$ cat config.mk
export PLATFORM = ihp-sg13g2
export DESIGN_NAME = nibble_serial_adder_ctrl
export DESIGN_NICKNAME = d
export VERILOG_FILES = /design/src/rtl/nibble_serial_adder_ctrl.sv
export SDC_FILE = /design/constraint.sdc
export NUM_CORES = 1
export LEC_CHECK = 0
export ABC_AREA = 1
export BUFFER_PORTS_ARGS = -buffer_cell sg13g2_buf_2
export CAP_MARGIN = 10
export CORE_MARGIN = 20
export CORE_UTILIZATION = 25
export DETAILED_ROUTE_END_ITERATION = 8
export HOLD_SLACK_MARGIN = 0.03
export PLACE_DENSITY_LB_ADDON = 0.2
export SLEW_MARGIN = 40
export SYNTH_ARGS = -nofsm -noshare
export SYNTH_HDL_FRONTEND = slang
export SYNTH_SLANG_ARGS = --single-unit
$ cat constraint.sdc
create_clock -name clk -period 4.5 [get_ports clk]
set_input_delay 0.9 -clock clk [delete_from_list [all_inputs] [get_ports clk]]
set_output_delay 0.9 -clock clk [all_outputs]
set_load 0.01 [all_outputs]
$ cat src/rtl/nibble_serial_adder_ctrl.sv
`default_nettype none
// ============================================================================
// Module      : nibble_serial_adder_ctrl
// Description : WIDTH-bit adder that reuses one 4-bit ripple slice over the
//               operand nibbles, LSB first, behind a start/busy/done handshake.
// Revision    : 1.0 - initial release
// ============================================================================
module nibble_serial_adder_ctrl #(
    parameter int WIDTH = 16
) (
    input  logic             clk,
    input  logic             rst,
    input  logic             start,
    input  logic [WIDTH-1:0] a,
    input  logic [WIDTH-1:0] b,
    input  logic             cin,
    output logic             busy,
    output logic             done,
    output logic [WIDTH-1:0] sum,
    output logic             cout
);

    localparam int NIBBLES = WIDTH / 4;
    localparam int IDXW    = (NIBBLES > 1) ? $clog2(NIBBLES) : 1;

    localparam logic [1:0] S_IDLE = 2'd0;
    localparam logic [1:0] S_RUN  = 2'd1;
    localparam logic [1:0] S_DONE = 2'd2;

    generate
        if (((WIDTH % 4) != 0) || (WIDTH < 4)) begin : g_width_bad
            $error("nibble_serial_adder_ctrl: WIDTH must be a multiple of 4 and >= 4");
        end
    endgenerate

    logic [1:0]       state_q,   state_d;
    logic [WIDTH-1:0] a_q,       a_d;
    logic [WIDTH-1:0] b_q,       b_d;
    logic [WIDTH-1:0] partial_q, partial_d;
    logic [WIDTH-1:0] sum_q,     sum_d;
    logic             carry_q,   carry_d;
    logic             cout_q,    cout_d;
    logic [IDXW-1:0]  idx_q,     idx_d;

    logic [3:0]       w_a_nib;
    logic [3:0]       w_b_nib;
    logic [3:0]       w_s;
    logic [4:0]       w_chain;

    // Shared 4-bit slice: operand nibble select followed by a full-adder ripple.
    always_comb begin
        w_a_nib = '0;
        w_b_nib = '0;
        for (int i = 0; i < NIBBLES; i++) begin
            if (idx_q == IDXW'(i)) begin
                w_a_nib = a_q[i*4 +: 4];
                w_b_nib = b_q[i*4 +: 4];
            end
        end
        w_s        = '0;
        w_chain    = '0;
        w_chain[0] = carry_q;
        for (int i = 0; i < 4; i++) begin
            w_s[i]       = w_a_nib[i] ^ w_b_nib[i] ^ w_chain[i];
            w_chain[i+1] = (w_a_nib[i] & w_b_nib[i]) |
                           (w_chain[i] & (w_a_nib[i] ^ w_b_nib[i]));
        end
    end

    always_ff @(posedge clk or posedge rst) begin
        if (rst) begin
            state_q   <= S_IDLE;
            a_q       <= '0;
            b_q       <= '0;
            partial_q <= '0;
            sum_q     <= '0;
            carry_q   <= 1'b0;
            cout_q    <= 1'b0;
            idx_q     <= '0;
        end else begin
            state_q   <= state_d;
            a_q       <= a_d;
            b_q       <= b_d;
            partial_q <= partial_d;
            sum_q     <= sum_d;
            carry_q   <= carry_d;
            cout_q    <= cout_d;
            idx_q     <= idx_d;
        end
    end

    always_comb begin
        state_d   = state_q;
        a_d       = a_q;
        b_d       = b_q;
        partial_d = partial_q;
        sum_d     = sum_q;
        carry_d   = carry_q;
        cout_d    = cout_q;
        idx_d     = idx_q;
        case (state_q)
            S_IDLE, S_DONE: begin
                // DONE accepts a new request directly for back-to-back operation.
                if (start) begin
                    a_d       = a;
                    b_d       = b;
                    carry_d   = cin;
                    idx_d     = '0;
                    partial_d = '0;
                    state_d   = S_RUN;
                end else begin
                    state_d   = S_IDLE;
                end
            end
            S_RUN: begin
                for (int i = 0; i < NIBBLES; i++) begin
                    if (idx_q == IDXW'(i)) begin
                        partial_d[i*4 +: 4] = w_s;
                    end
                end
                carry_d = w_chain[4];
                if (idx_q == IDXW'(NIBBLES - 1)) begin
                    sum_d   = partial_d;
                    cout_d  = w_chain[4];
                    state_d = S_DONE;
                end else begin
                    idx_d   = idx_q + IDXW'(1);
                end
            end
            default: begin
                state_d = S_IDLE;
            end
        endcase
    end

    always_comb begin
        busy = (state_q == S_RUN);
        done = (state_q == S_DONE);
    end

    assign sum  = sum_q;
    assign cout = cout_q;

endmodule
`default_nettype wire

==> results of run 1 <==
-- metal layers --
metal   vias up  part of all wire  track usage
Metal1     1287                 -            -
Metal4        0            0.0055            0
Metal2     1038              0.50       0.0978
Metal3       13              0.50       0.0794
Metal5        -                 0            0
-- metrics by stage --
| stage | cells | setup slack (ns) | area, sq um | hold WS (ns) | utilization |
|---|---|---|---|---|---|
| detailed placement | 385 | 2.27 | 6170 | 0.283 | 0.287 |
| finish | 416 | 2.60 | 6990 | 0.291 | 0.325 |
| global route | 416 | 2.48 | 6990 | 0.317 | 0.325 |
| CTS | 416 | 2.58 | 6990 | 0.296 | 0.325 |
| global placement | 385 | 2.28 | 6170 | 0.283 | 0.287 |
| floorplan | 317 | 2.24 | 5630 | 0.266 | - |
-- cell usage after synthesis, drive strengths merged --
cell	count
a21oi	17
nand4	6
and2	1
a22oi	7
nand2	54
mux2	29
xor2	4
xnor2	1
nor2	17
or2	1
nand2b	11
inv	31
o21ai	29
nand3	14
dfrbpq	66
buf	17
nor2b	11
a21o	1
-- logic make-up after synthesis --
logic type / Yosys count / share of synthesized area
buffers and inverters: 48 / 0.0616
DFF: 66 / 0.574
muxes: 29 / 0.0935
AOI/OAI and AO/OA: 54 / 0.0899
xor gates and xnor gates: 5 / 0.0129
and+or+nand+nor: 115 / 0.168
-- final cells by class --
| type | count | area [sq um] |
|---|---|---|
| Fill cell | 1424 | 14500 |
| Sequential cell | 66 | 3230 |
| Multi-Input combinational cell | 203 | 2050 |
| Clock buffer | 17 | 749 |
| Timing Repair Buffer | 85 | 715 |
| Inverter | 31 | 171 |
| Clock inverter | 14 | 76.2 |
-- state kept, by name, summed over array words and instances, names as in the netlist --
register,count
a_q,16
cout,1
state_q,2
b_q,16
idx_q,2
carry_q,1
sum,16
partial_q,12
-- cell usage in the layout, fill, tap and decap left out --
cell and count:
a22oi_1 7, and2_1 1, nand3_1 14, buf_8 1, nor2b_1 11, nand4_1 6, inv_2 1, a21o_1 1
nand2b_1 11, o21ai_1 29, nor2_2 3, nand2_1 52, xnor2_1 1, nand2_2 2, buf_2 54, or2_1 1
xor2_1 4, dfrbpq_1 66, buf_16 16, mux2_1 29, buf_1 31, nor2_1 14, inv_1 44, a21oi_1 17
-- final timing paths --
path | startpoint | endpoint | slack (ns)
max | start | a_q[7] | 2.60
min | partial_q[5] | partial_q[5] | 0.29
max reg2reg | idx_q[0] | sum[9] | 2.74
min reg2reg | partial_q[5] | partial_q[5] | 0.29
max in group asynchronous | rst | partial_q[3] | 2.77
min in group asynchronous | rst | b_q[12] | 0.97
-- critical path: stages --
cell and delay [ns]:
buf_2 0.06, nand2_1 0.07, buf_1 0.20, buf_1 0.20, buf_1 0.19, buf_1 0.24
mux2_1 0.21
==> summary.md, run 1 <==
| Metric | Value |
|---|---|
| GRT Util Overall | 0.0439 |
| Final net count | 440 |
| GP Congestion | roughly 0.51 |
| DRC viols | 0 |
| Fin crit share | 0.422 |
| Hold-fix buffers, CTS | 0 |
| Average wire per standard cell | 26.7 microns |
| # port buffers | 54 |
| Number of gates resized after CTS | 0 |
| Root Buffer | buf_8 |
| Slew HR | 0.898 |
| Num CTS Buffers | 17 |
| Clock sink count | 66 |
| Remaining antenna violation count | 0 |
| Avg Synthesized Cell Area | 17.8 sq um |
| Metal2 wire length | roughly 5.5 mm |
| Reg2Reg Depth | 12 |
| Yosys warning count | 1 |
| Tap cells | 0 |
| Hold/Removal Path Class | flip-flop to flip-flop |
| Outcome | finished with violations |
| Synth cell types | 24 |
| H-tree Lvls | 4 |
| CORE AREA | between 20000 and 25000 sq um |
| Worst Path Required | ~4.7 ns |
| Layout Skew | approximately 0.0062 ns |
| Post-Syn Instances | ~320 |
| DR iter-0 viols | 60 |
| Starting density of the core | 0.262 |
| RSZ-0062 raised after global routing | no |
| CP startpoint kind | input pin |
| Fin Setup TNS | 0 ns |
| Final Hold Fails | 0 |
| Final setup viols | 0 |
| Top cell type's share of synthesized area | 0.574 |
| DP Wirelength | just under 9 mm |
| WS Path Type | input pin to flip-flop |
| Cell taking the most area after synthesis | dfrbpq_1 |
| CP Capture Type | flip-flop |
| Ports | 55 |
| Share of layout cells above drive strength 1 | 0.185 |
| Max-cap viol count | 0 |
| First-pass GRT wire length | between 15 and 20 mm |
| Latest clock arrival within the worst-skew pair | 0.29 ns |
| Post-synthesis sequential area ratio | 0.574 |
| Synthesized area | approximately 5600 sq um |
| Vias per Instance | between 5 and 6 |
| Die H | approximately 190 microns |
| Crit path max fanout | 8 |
| DR WL Metal3 | approximately 5.5 mm |
| Max-fanout violation count | 1 |
| Layout area overhead | 24.2% |
| ANT cells | 0 |
| Hold Path Cell Cnt | 2 |
| WL final | ~11 mm |
| Clk buf depth | 2 |
| #FFs+latches synth | 66 |
| Initial antenna violation count | 0 |
| Via count | 2338 |
| Clock Pin Slew Worst Setup and Hold Paths | approximately 0.030 ns |
| Die Footprint | 36100 sq um |
| Vias in the first global route | 2702 |
| FP Rows | 38 |
| Die X | 190 microns |
| Final worst path period need | 1.90 ns |
| Wire length on Metal4 | a little over 60 microns |
| Total congestion overflow | 0 |
| Arrival time at the worst endpoint | slightly above 2 ns |
| Post-CTS setup buffer count | 0 |
| Achievable Freq | ~0.53 GHz |
| Syn nets | roughly 350 |
| Largest cells by area after synthesis | dfrbpq_1, mux2_1, nand2_1 |
| Pins Over Slew Limit | 0 |
| Failing checks | max-fanout violations |
| Largest net degree at the start of global routing | 17 |
| First-pass iteration count of the detailed router | 4 |
| Worst slew pin tran | around 0.26 ns |
| CTS tree | done |
Power of run 1 is left out: the tool's default activity adds up to more than one toggle a clock period on the data nets, which glitch-free logic cannot reach.
==> inputs of run 2 (changes only) <==
- clock period: 4.5 -> 1.9 ns (I/O delays scaled with it)
==> summary.md, run 2 (same netlist as run 1, synthesis figures left out) <==
| Metric | Value |
|---|---|
| Failing checks | max-fanout violations |
| Remaining antenna violation count | 0 (unchanged) |
| Number of gates resized after CTS | 0 (unchanged) |
| Slew HR | 0.861 (-0.0365) |
| Final net count | 442 (+0.45%) |
| Average wire per standard cell | 27.0 microns (+1.2%) |
| GRT Util Overall | 0.0444 (+0.000594) |
| Worst vdd ir | approximately 0.02 V |
| Metal2 wire length | 5.34 mm (-2.9%) |
| Hold/Removal Path Class | input pin to flip-flop |
| Die X | 190 microns (unchanged) |
| Root Buffer | buf_8 |
| Power Dens Cells | between 900 and 1000 nW/um^2 |
| DRC viols | 0 (unchanged) |
| FILL cells | 1416 (-0.56%) |
| Total congestion overflow | 0 (unchanged) |
| Fin Setup TNS | 0 ns (unchanged) |
| Most frequent cells in the layout | dfrbpq_1, buf_2, nand2_1, inv_1, buf_1 |
| Critical Path Source | idx_q[0] |
| Hold-fix buffers, CTS | 0 (unchanged) |
| Worst slew pin tran | 0.348 ns (+0.0916 ns) |
| Max-fanout violation count | 1 (unchanged) |
| Tap cells | 0 (unchanged) |
| Pins Over Slew Limit | 0 (unchanged) |
| Share of layout cells above drive strength 1 | 0.191 (+0.00629) |
| CP Capture Type | flip-flop |
| Die Footprint | 36100 sq um (unchanged) |
| Wire length on Metal4 | 78 microns (+28%) |
| Outcome | finished with violations |
| Starting density of the core | 0.262 (unchanged) |
| Achievable Freq | between 0.6 and 0.7 GHz |
| Clk buf depth | 2 (unchanged) |
| Fin crit share | 0.862 |
| Vias in the first global route | 2618 (-3.1%) |
| Clock sink count | 66 (unchanged) |
| Max-cap viol count | 0 (unchanged) |
| First-pass iteration count of the detailed router | 4 (unchanged) |
| DP Wirelength | 8.91 mm (+1.9%) |
| ANT cells | 0 (unchanged) |
| First-pass GRT wire length | 17.6 mm (+1.2%) |
| Layout Skew | 0.00256 ns (-0.00359 ns) |
| Commonest non-fill, non-tap cell in the layout | dfrbpq_1 |
| Cells after DPL | 387 (+0.52%) |
| DR WL Metal3 | 5.87 mm (+6.0%) |
| Worst Path Required | 2.06 ns (-2.61 ns) |
| Fin util | 0.327 (+0.00160) |
| Leakage | 945 nW |
| Via count | 2338 (unchanged) |
| H-tree Lvls | 4 (unchanged) |
| Clock Pin Slew Worst Setup and Hold Paths | 0.03 ns (about the same) |
| R2r startpoint | idx_q[0] |
| CTS tree | done |
| Vias per Instance | 5.59 (-0.48%) |
| Post-CTS setup buffer count | 0 (unchanged) |
| Worst Min Path Start | a[13] |
| Final worst path period need | around 1.6 ns |
| Area of the multi-input gates | 2050 sq um (unchanged) |
| WL final | 11.3 mm (+1.7%) |
| FP Rows | 38 (unchanged) |
| CP startpoint kind | flip-flop |
| Arrival time at the worst endpoint | 1.79 ns (-0.28 ns) |
| Layout Cells excl Fill | 418 (+0.48%) |
| # port buffers | 54 (unchanged) |
| WS Path Type | flip-flop to flip-flop |
| GP Congestion | 0.506 (about the same) |
| Final Hold Fails | 0 (unchanged) |
| RSZ-0062 raised after global routing | no |
| Initial antenna violation count | 0 (unchanged) |
| Layout area overhead | 24.9% |
| Ports | 55 (unchanged) |
| CORE AREA | 21500 sq um (unchanged) |
| Die H | 190 microns (unchanged) |
| Num CTS Buffers | 17 (unchanged) |
| Flip-flop and latch area | 3230 sq um (unchanged) |
| Largest net degree at the start of global routing | 17 (unchanged) |
| Final setup viols | 0 (unchanged) |
| Latest clock arrival within the worst-skew pair | 0.29 ns (about the same) |
| DR iter-0 viols | 55 (-8.3%) |
| Crit path max fanout | 6 (-2) |
==> run 2: cell count changes in the layout (fill, tap and decap cells not counted) <==
cell	previous run	this run
buf_1	31	30
buf_2	54	56
buf_8	1	2
==> run 2: worst paths after layout <==
| path | to | slack [ns] | cells after the start |
|---|---|---|---|
| worst max-delay path | partial_q[6] | 0.26 | 11 |
| worst min-delay path | a_q[13] | 0.27 | 3 |
| worst max register to register | partial_q[6] | 0.26 | 11 |
| worst min register to register | partial_q[0] | 0.29 | 2 |
| max in group asynchronous | state_q[1] | 1.01 | 4 |
| min in group asynchronous | a_q[9] | 0.50 | 2 |
==> run 2: per-stage QoR <==
step / total power [mW] / hold slack, ns / cell area (sq um) / worst slack [ns]
after detailed placement: 5.17 / 0.283 / 6200 / 0.289
final: 6.89 / 0.271 / 7030 / 0.262
after CTS: 6.99 / 0.254 / 7030 / 0.275
after global placement: 5.16 / 0.275 / 6200 / 0.321
after floorplan: 4.53 / 0.266 / 5630 / 0.158
after global routing: 7.36 / 0.257 / 7030 / 0.0805
==> run 2: area by class of cell <==
cell class	instances	area share
Inverter	31	0.0243
Clock buffer	17	0.107
Sequential cell	66	0.460
Clock inverter	14	0.0108
Timing Repair Buffer	87	0.107
Multi-Input combinational cell	203	0.292
==> run 2: where the power goes <==
part	internal, mW	switching (mW)	total (mW)
sequential	2.76	0.222	2.98
combinational	0.890	1.22	2.11
clock	1.28	0.514	1.79
==> run 2: worst max-delay path, cell delays in order, from the launching register on <==
cell	delay [ns]
dfrbpq_1	0.23
buf_1	0.14
nor2_2	0.18
a21oi_1	0.16
inv_1	0.05
nor2_1	0.04
nand2_1	0.05
nand2_2	0.06
o21ai_1	0.14
xor2_1	0.25
a21oi_1	0.11
o21ai_1	0.10
==> run 2: routing by layer <==
| metal | up-vias | part of all wire | GRT usage |
|---|---|---|---|
| Metal1 | 1294 | - | - |
| Metal2 | 1030 | 0.47 | 0.0977 |
| Metal3 | 14 | 0.52 | 0.0816 |
| Metal4 | 0 | 0.0069 | 0 |
| Metal5 | - | 0 | 0 |
No activity file was read; power rests on OpenSTA's default activity.
==> inputs of run 3 (changes only) <==
- MAX_ROUTING_LAYER: not set -> Metal4
- PLACE_DENSITY_LB_ADDON: 0.2 -> 0.08
==> summary.md, run 3 (same netlist as run 1, synthesis figures left out) <==
| Metric | Value |
|---|---|
| Pins Over Slew Limit | 0 (unchanged) |
| First-pass iteration count of the detailed router | 4 (unchanged) |
| Die Footprint | 36100 sq um (unchanged) |
| Worst slew pin tran | 0.354 ns (+0.00572 ns) |
| Worst Path Required | 2.06 ns (about the same) |
| Starting density of the core | 0.262 (unchanged) |
| DP Wirelength | 9.30 mm (+4.4%) |
| Most frequent cells in the layout | dfrbpq_1, buf_2, nand2_1, inv_1, buf_1 |
| Area of the multi-input gates | 2050 sq um (unchanged) |
| Worst vdd ir | 0.00616 V (-69%) |
| Final worst path period need | 1.69 ns (+0.0554 ns) |
| Sw Share | 0.289 (+0.00422) |
| Via count | 2335 (-0.13%) |
| Clock network fraction of total power | 0.260 (about the same) |
| Share of layout cells above drive strength 1 | 0.190 (-0.00181) |
| Slowest cell delay on critical path | 0.26 ns (about the same) |
| CP bufs+invs | 2 (unchanged) |
| CP startpoint kind | flip-flop |
| Comb pwr share | 0.308 (about the same) |
| Power Dens Cells | 985 nW/um^2 (+0.41%) |
| Crit path max fanout | 8 (+2) |
| Average wire per standard cell | 27.9 microns (+3.5%) |
| Slew HR | 0.859 (-0.00228) |
| Commonest non-fill, non-tap cell in the layout | dfrbpq_1 |
| Reg2Reg Depth | 9 (-2) |
| CORE AREA | 21500 sq um (unchanged) |
| Reg2Reg Setup Slack | 0.21 ns (-0.06 ns) |
| Clock sink count | 66 (unchanged) |
| Vias per Instance | 5.53 (-1.1%) |
| H-tree Lvls | 4 (unchanged) |
| Total congestion overflow | 0 (unchanged) |
| Vias in the first global route | 2736 (+4.5%) |
| ANT cells | 0 (unchanged) |
| Latest clock arrival within the worst-skew pair | 0.29 ns (about the same) |
| Fin crit share | 0.891 (+0.0292) |
| Max-cap viol count | 0 (unchanged) |
| Fin Setup TNS | 0 ns (unchanged) |
| Ports | 55 (unchanged) |
| Clk buf depth | 2 (unchanged) |
| Largest net degree at the start of global routing | 17 (unchanged) |
| Failing checks | max-fanout violations |
| Flip-flop and latch area | 3230 sq um (unchanged) |
| WL final | 11.8 mm (+4.5%) |
| CP endpoint | partial_q[2] |
| Layout area overhead | 25.3% |
| FILL cells | 1408 (-0.56%) |
| GRT Util Overall | 0.0649 (+0.0204) |
| CTS tree | done |
| Kind of cell adding the most delay to the critical path | XOR/XNOR gates |
| FP Rows | 38 (unchanged) |
| Leakage | 949 nW (+0.40%) |
| Tap cells | 0 (unchanged) |
| Root Buffer | buf_8 |
| Outcome | finished with violations |
| Seq pwr share | 0.431 (-0.002) |
| Place WS | 0.180 ns (-0.109 ns) |
| Final Hold Fails | 0 (unchanged) |
| Die X | 190 microns (unchanged) |
| DRC viols | 0 (unchanged) |
| Arrival time at the worst endpoint | 1.85 ns (+0.06 ns) |
| Hold-fix buffers, CTS | 0 (unchanged) |
| Critical path cell sequence | buf_1 > nor2_2 > buf_1 > a22oi_1 > nand2_1 > xor2_1 > xor2_1 > a21oi_1 > o21ai_1 |
| Critical Path Source | idx_q[1] |
| Crit-path slowest cell | xor2_1 |
| Number of gates resized after CTS | 0 (unchanged) |
| CP Capture Type | flip-flop |
| Clock Pin Slew Worst Setup and Hold Paths | 0.03 ns (about the same) |
| DR iter-0 viols | 61 (+11%) |
| Num CTS Buffers | 17 (unchanged) |
| Post-CTS setup buffer count | 0 (unchanged) |
| Int Pwr | 4.94 mW (+0.18%) |
| Net load switching power | 2.01 mW (+2.3%) |
| Remaining antenna violation count | 0 (unchanged) |
| Initial antenna violation count | 0 (unchanged) |
| Layout Skew | 0.00460 ns (+0.00203 ns) |
| Die H | 190 microns (unchanged) |
| RSZ-0062 raised after global routing | no |
| WS Path Type | flip-flop to flip-flop |
| Crit Reg-Reg Endpoint | partial_q[2] |
| Achievable Freq | 0.590 GHz (-3.3%) |
| Final setup viols | 0 (unchanged) |
| Max-fanout violation count | 1 (unchanged) |
| R2r startpoint | idx_q[1] |
| Levels on crit path | 9 (-2) |
| Setup WS post-layout | 0.206 ns (-0.0554 ns) |
| GP Congestion | 0.626 (+24%) |
| Hold/Removal Path Class | input pin to flip-flop |
| # port buffers | 54 (unchanged) |
| First-pass GRT wire length | 18.5 mm (+4.6%) |
| Final net count | 446 (+0.90%) |
run 3: cell types whose count changed in the layout (fill, tap and decap cells not counted), sizes merged:
cell  change
buf       +4
run 3: metal layers:
layer | wire (microns) | global-route usage | vias to the layer above
Metal1 | - | - | 1301
Metal2 | 5890 | 0.106 | 1028
Metal3 | 5890 | 0.0836 | 6
Metal4 | 20 | 0 | 0
Metal5 | 0 | - | -
run 3: layout make-up:
cell class | count | share of cell area
multi-input cells | 203 | 0.290
clock inverters | 14 | 0.0108
repair buffers | 91 | 0.110
inverters | 31 | 0.0242
flip-flops and latches | 66 | 0.458
clock buffers | 17 | 0.106
run 3: worst reg2reg max path: cells and delay by family, from the launching register on:
kind	cells	stage delay (ns)
XOR/XNOR	2	0.41
buffers and inverters	2	0.35
AO/OA/AOI/OAI	3	0.31
flip-flops	1	0.24
AND/OR/NAND/NOR	2	0.24
run 3: how the worst min path moves through the flow:
stage | startpoint | end | slack, ns | cells after the start
6_report | a[13] | a_q[13] | 0.27 | 3
3_3_place_gp | partial_q[4] | partial_q[4] | 0.28 | 2
2_1_floorplan | partial_q[0] | partial_q[0] | 0.27 | 2
4_1_cts | a[13] | a_q[13] | 0.26 | 3
3_5_place_dp | partial_q[9] | partial_q[9] | 0.28 | 2
5_1_grt | b[15] | b_q[15] | 0.26 | 2
run 3: through the flow:
| stage | std cells | power [mW] | utilization | hold WS [ns] | cell area, sq um |
|---|---|---|---|---|---|
| floorplan | 317 | 4.53 | - | 0.266 | 5630 |
| global placement | 391 | 5.22 | 0.289 | 0.279 | 6230 |
| detailed placement | 391 | 5.23 | 0.289 | 0.280 | 6230 |
| CTS | 422 | 7.07 | 0.328 | 0.256 | 7050 |
| global route | 422 | 7.43 | 0.328 | 0.256 | 7050 |
| finish | 422 | 6.95 | 0.328 | 0.268 | 7050 |
run 3: power groups by stage:
stage	clock network [mW]	registers, mW	logic [mW]
2_1_floorplan	0	2.95	1.58
3_3_place_gp	0	3.03	2.18
3_5_place_dp	0	3.03	2.20
4_1_cts	1.85	3.01	2.21
5_1_grt	1.91	3.06	2.46
6_report	1.81	3.00	2.14
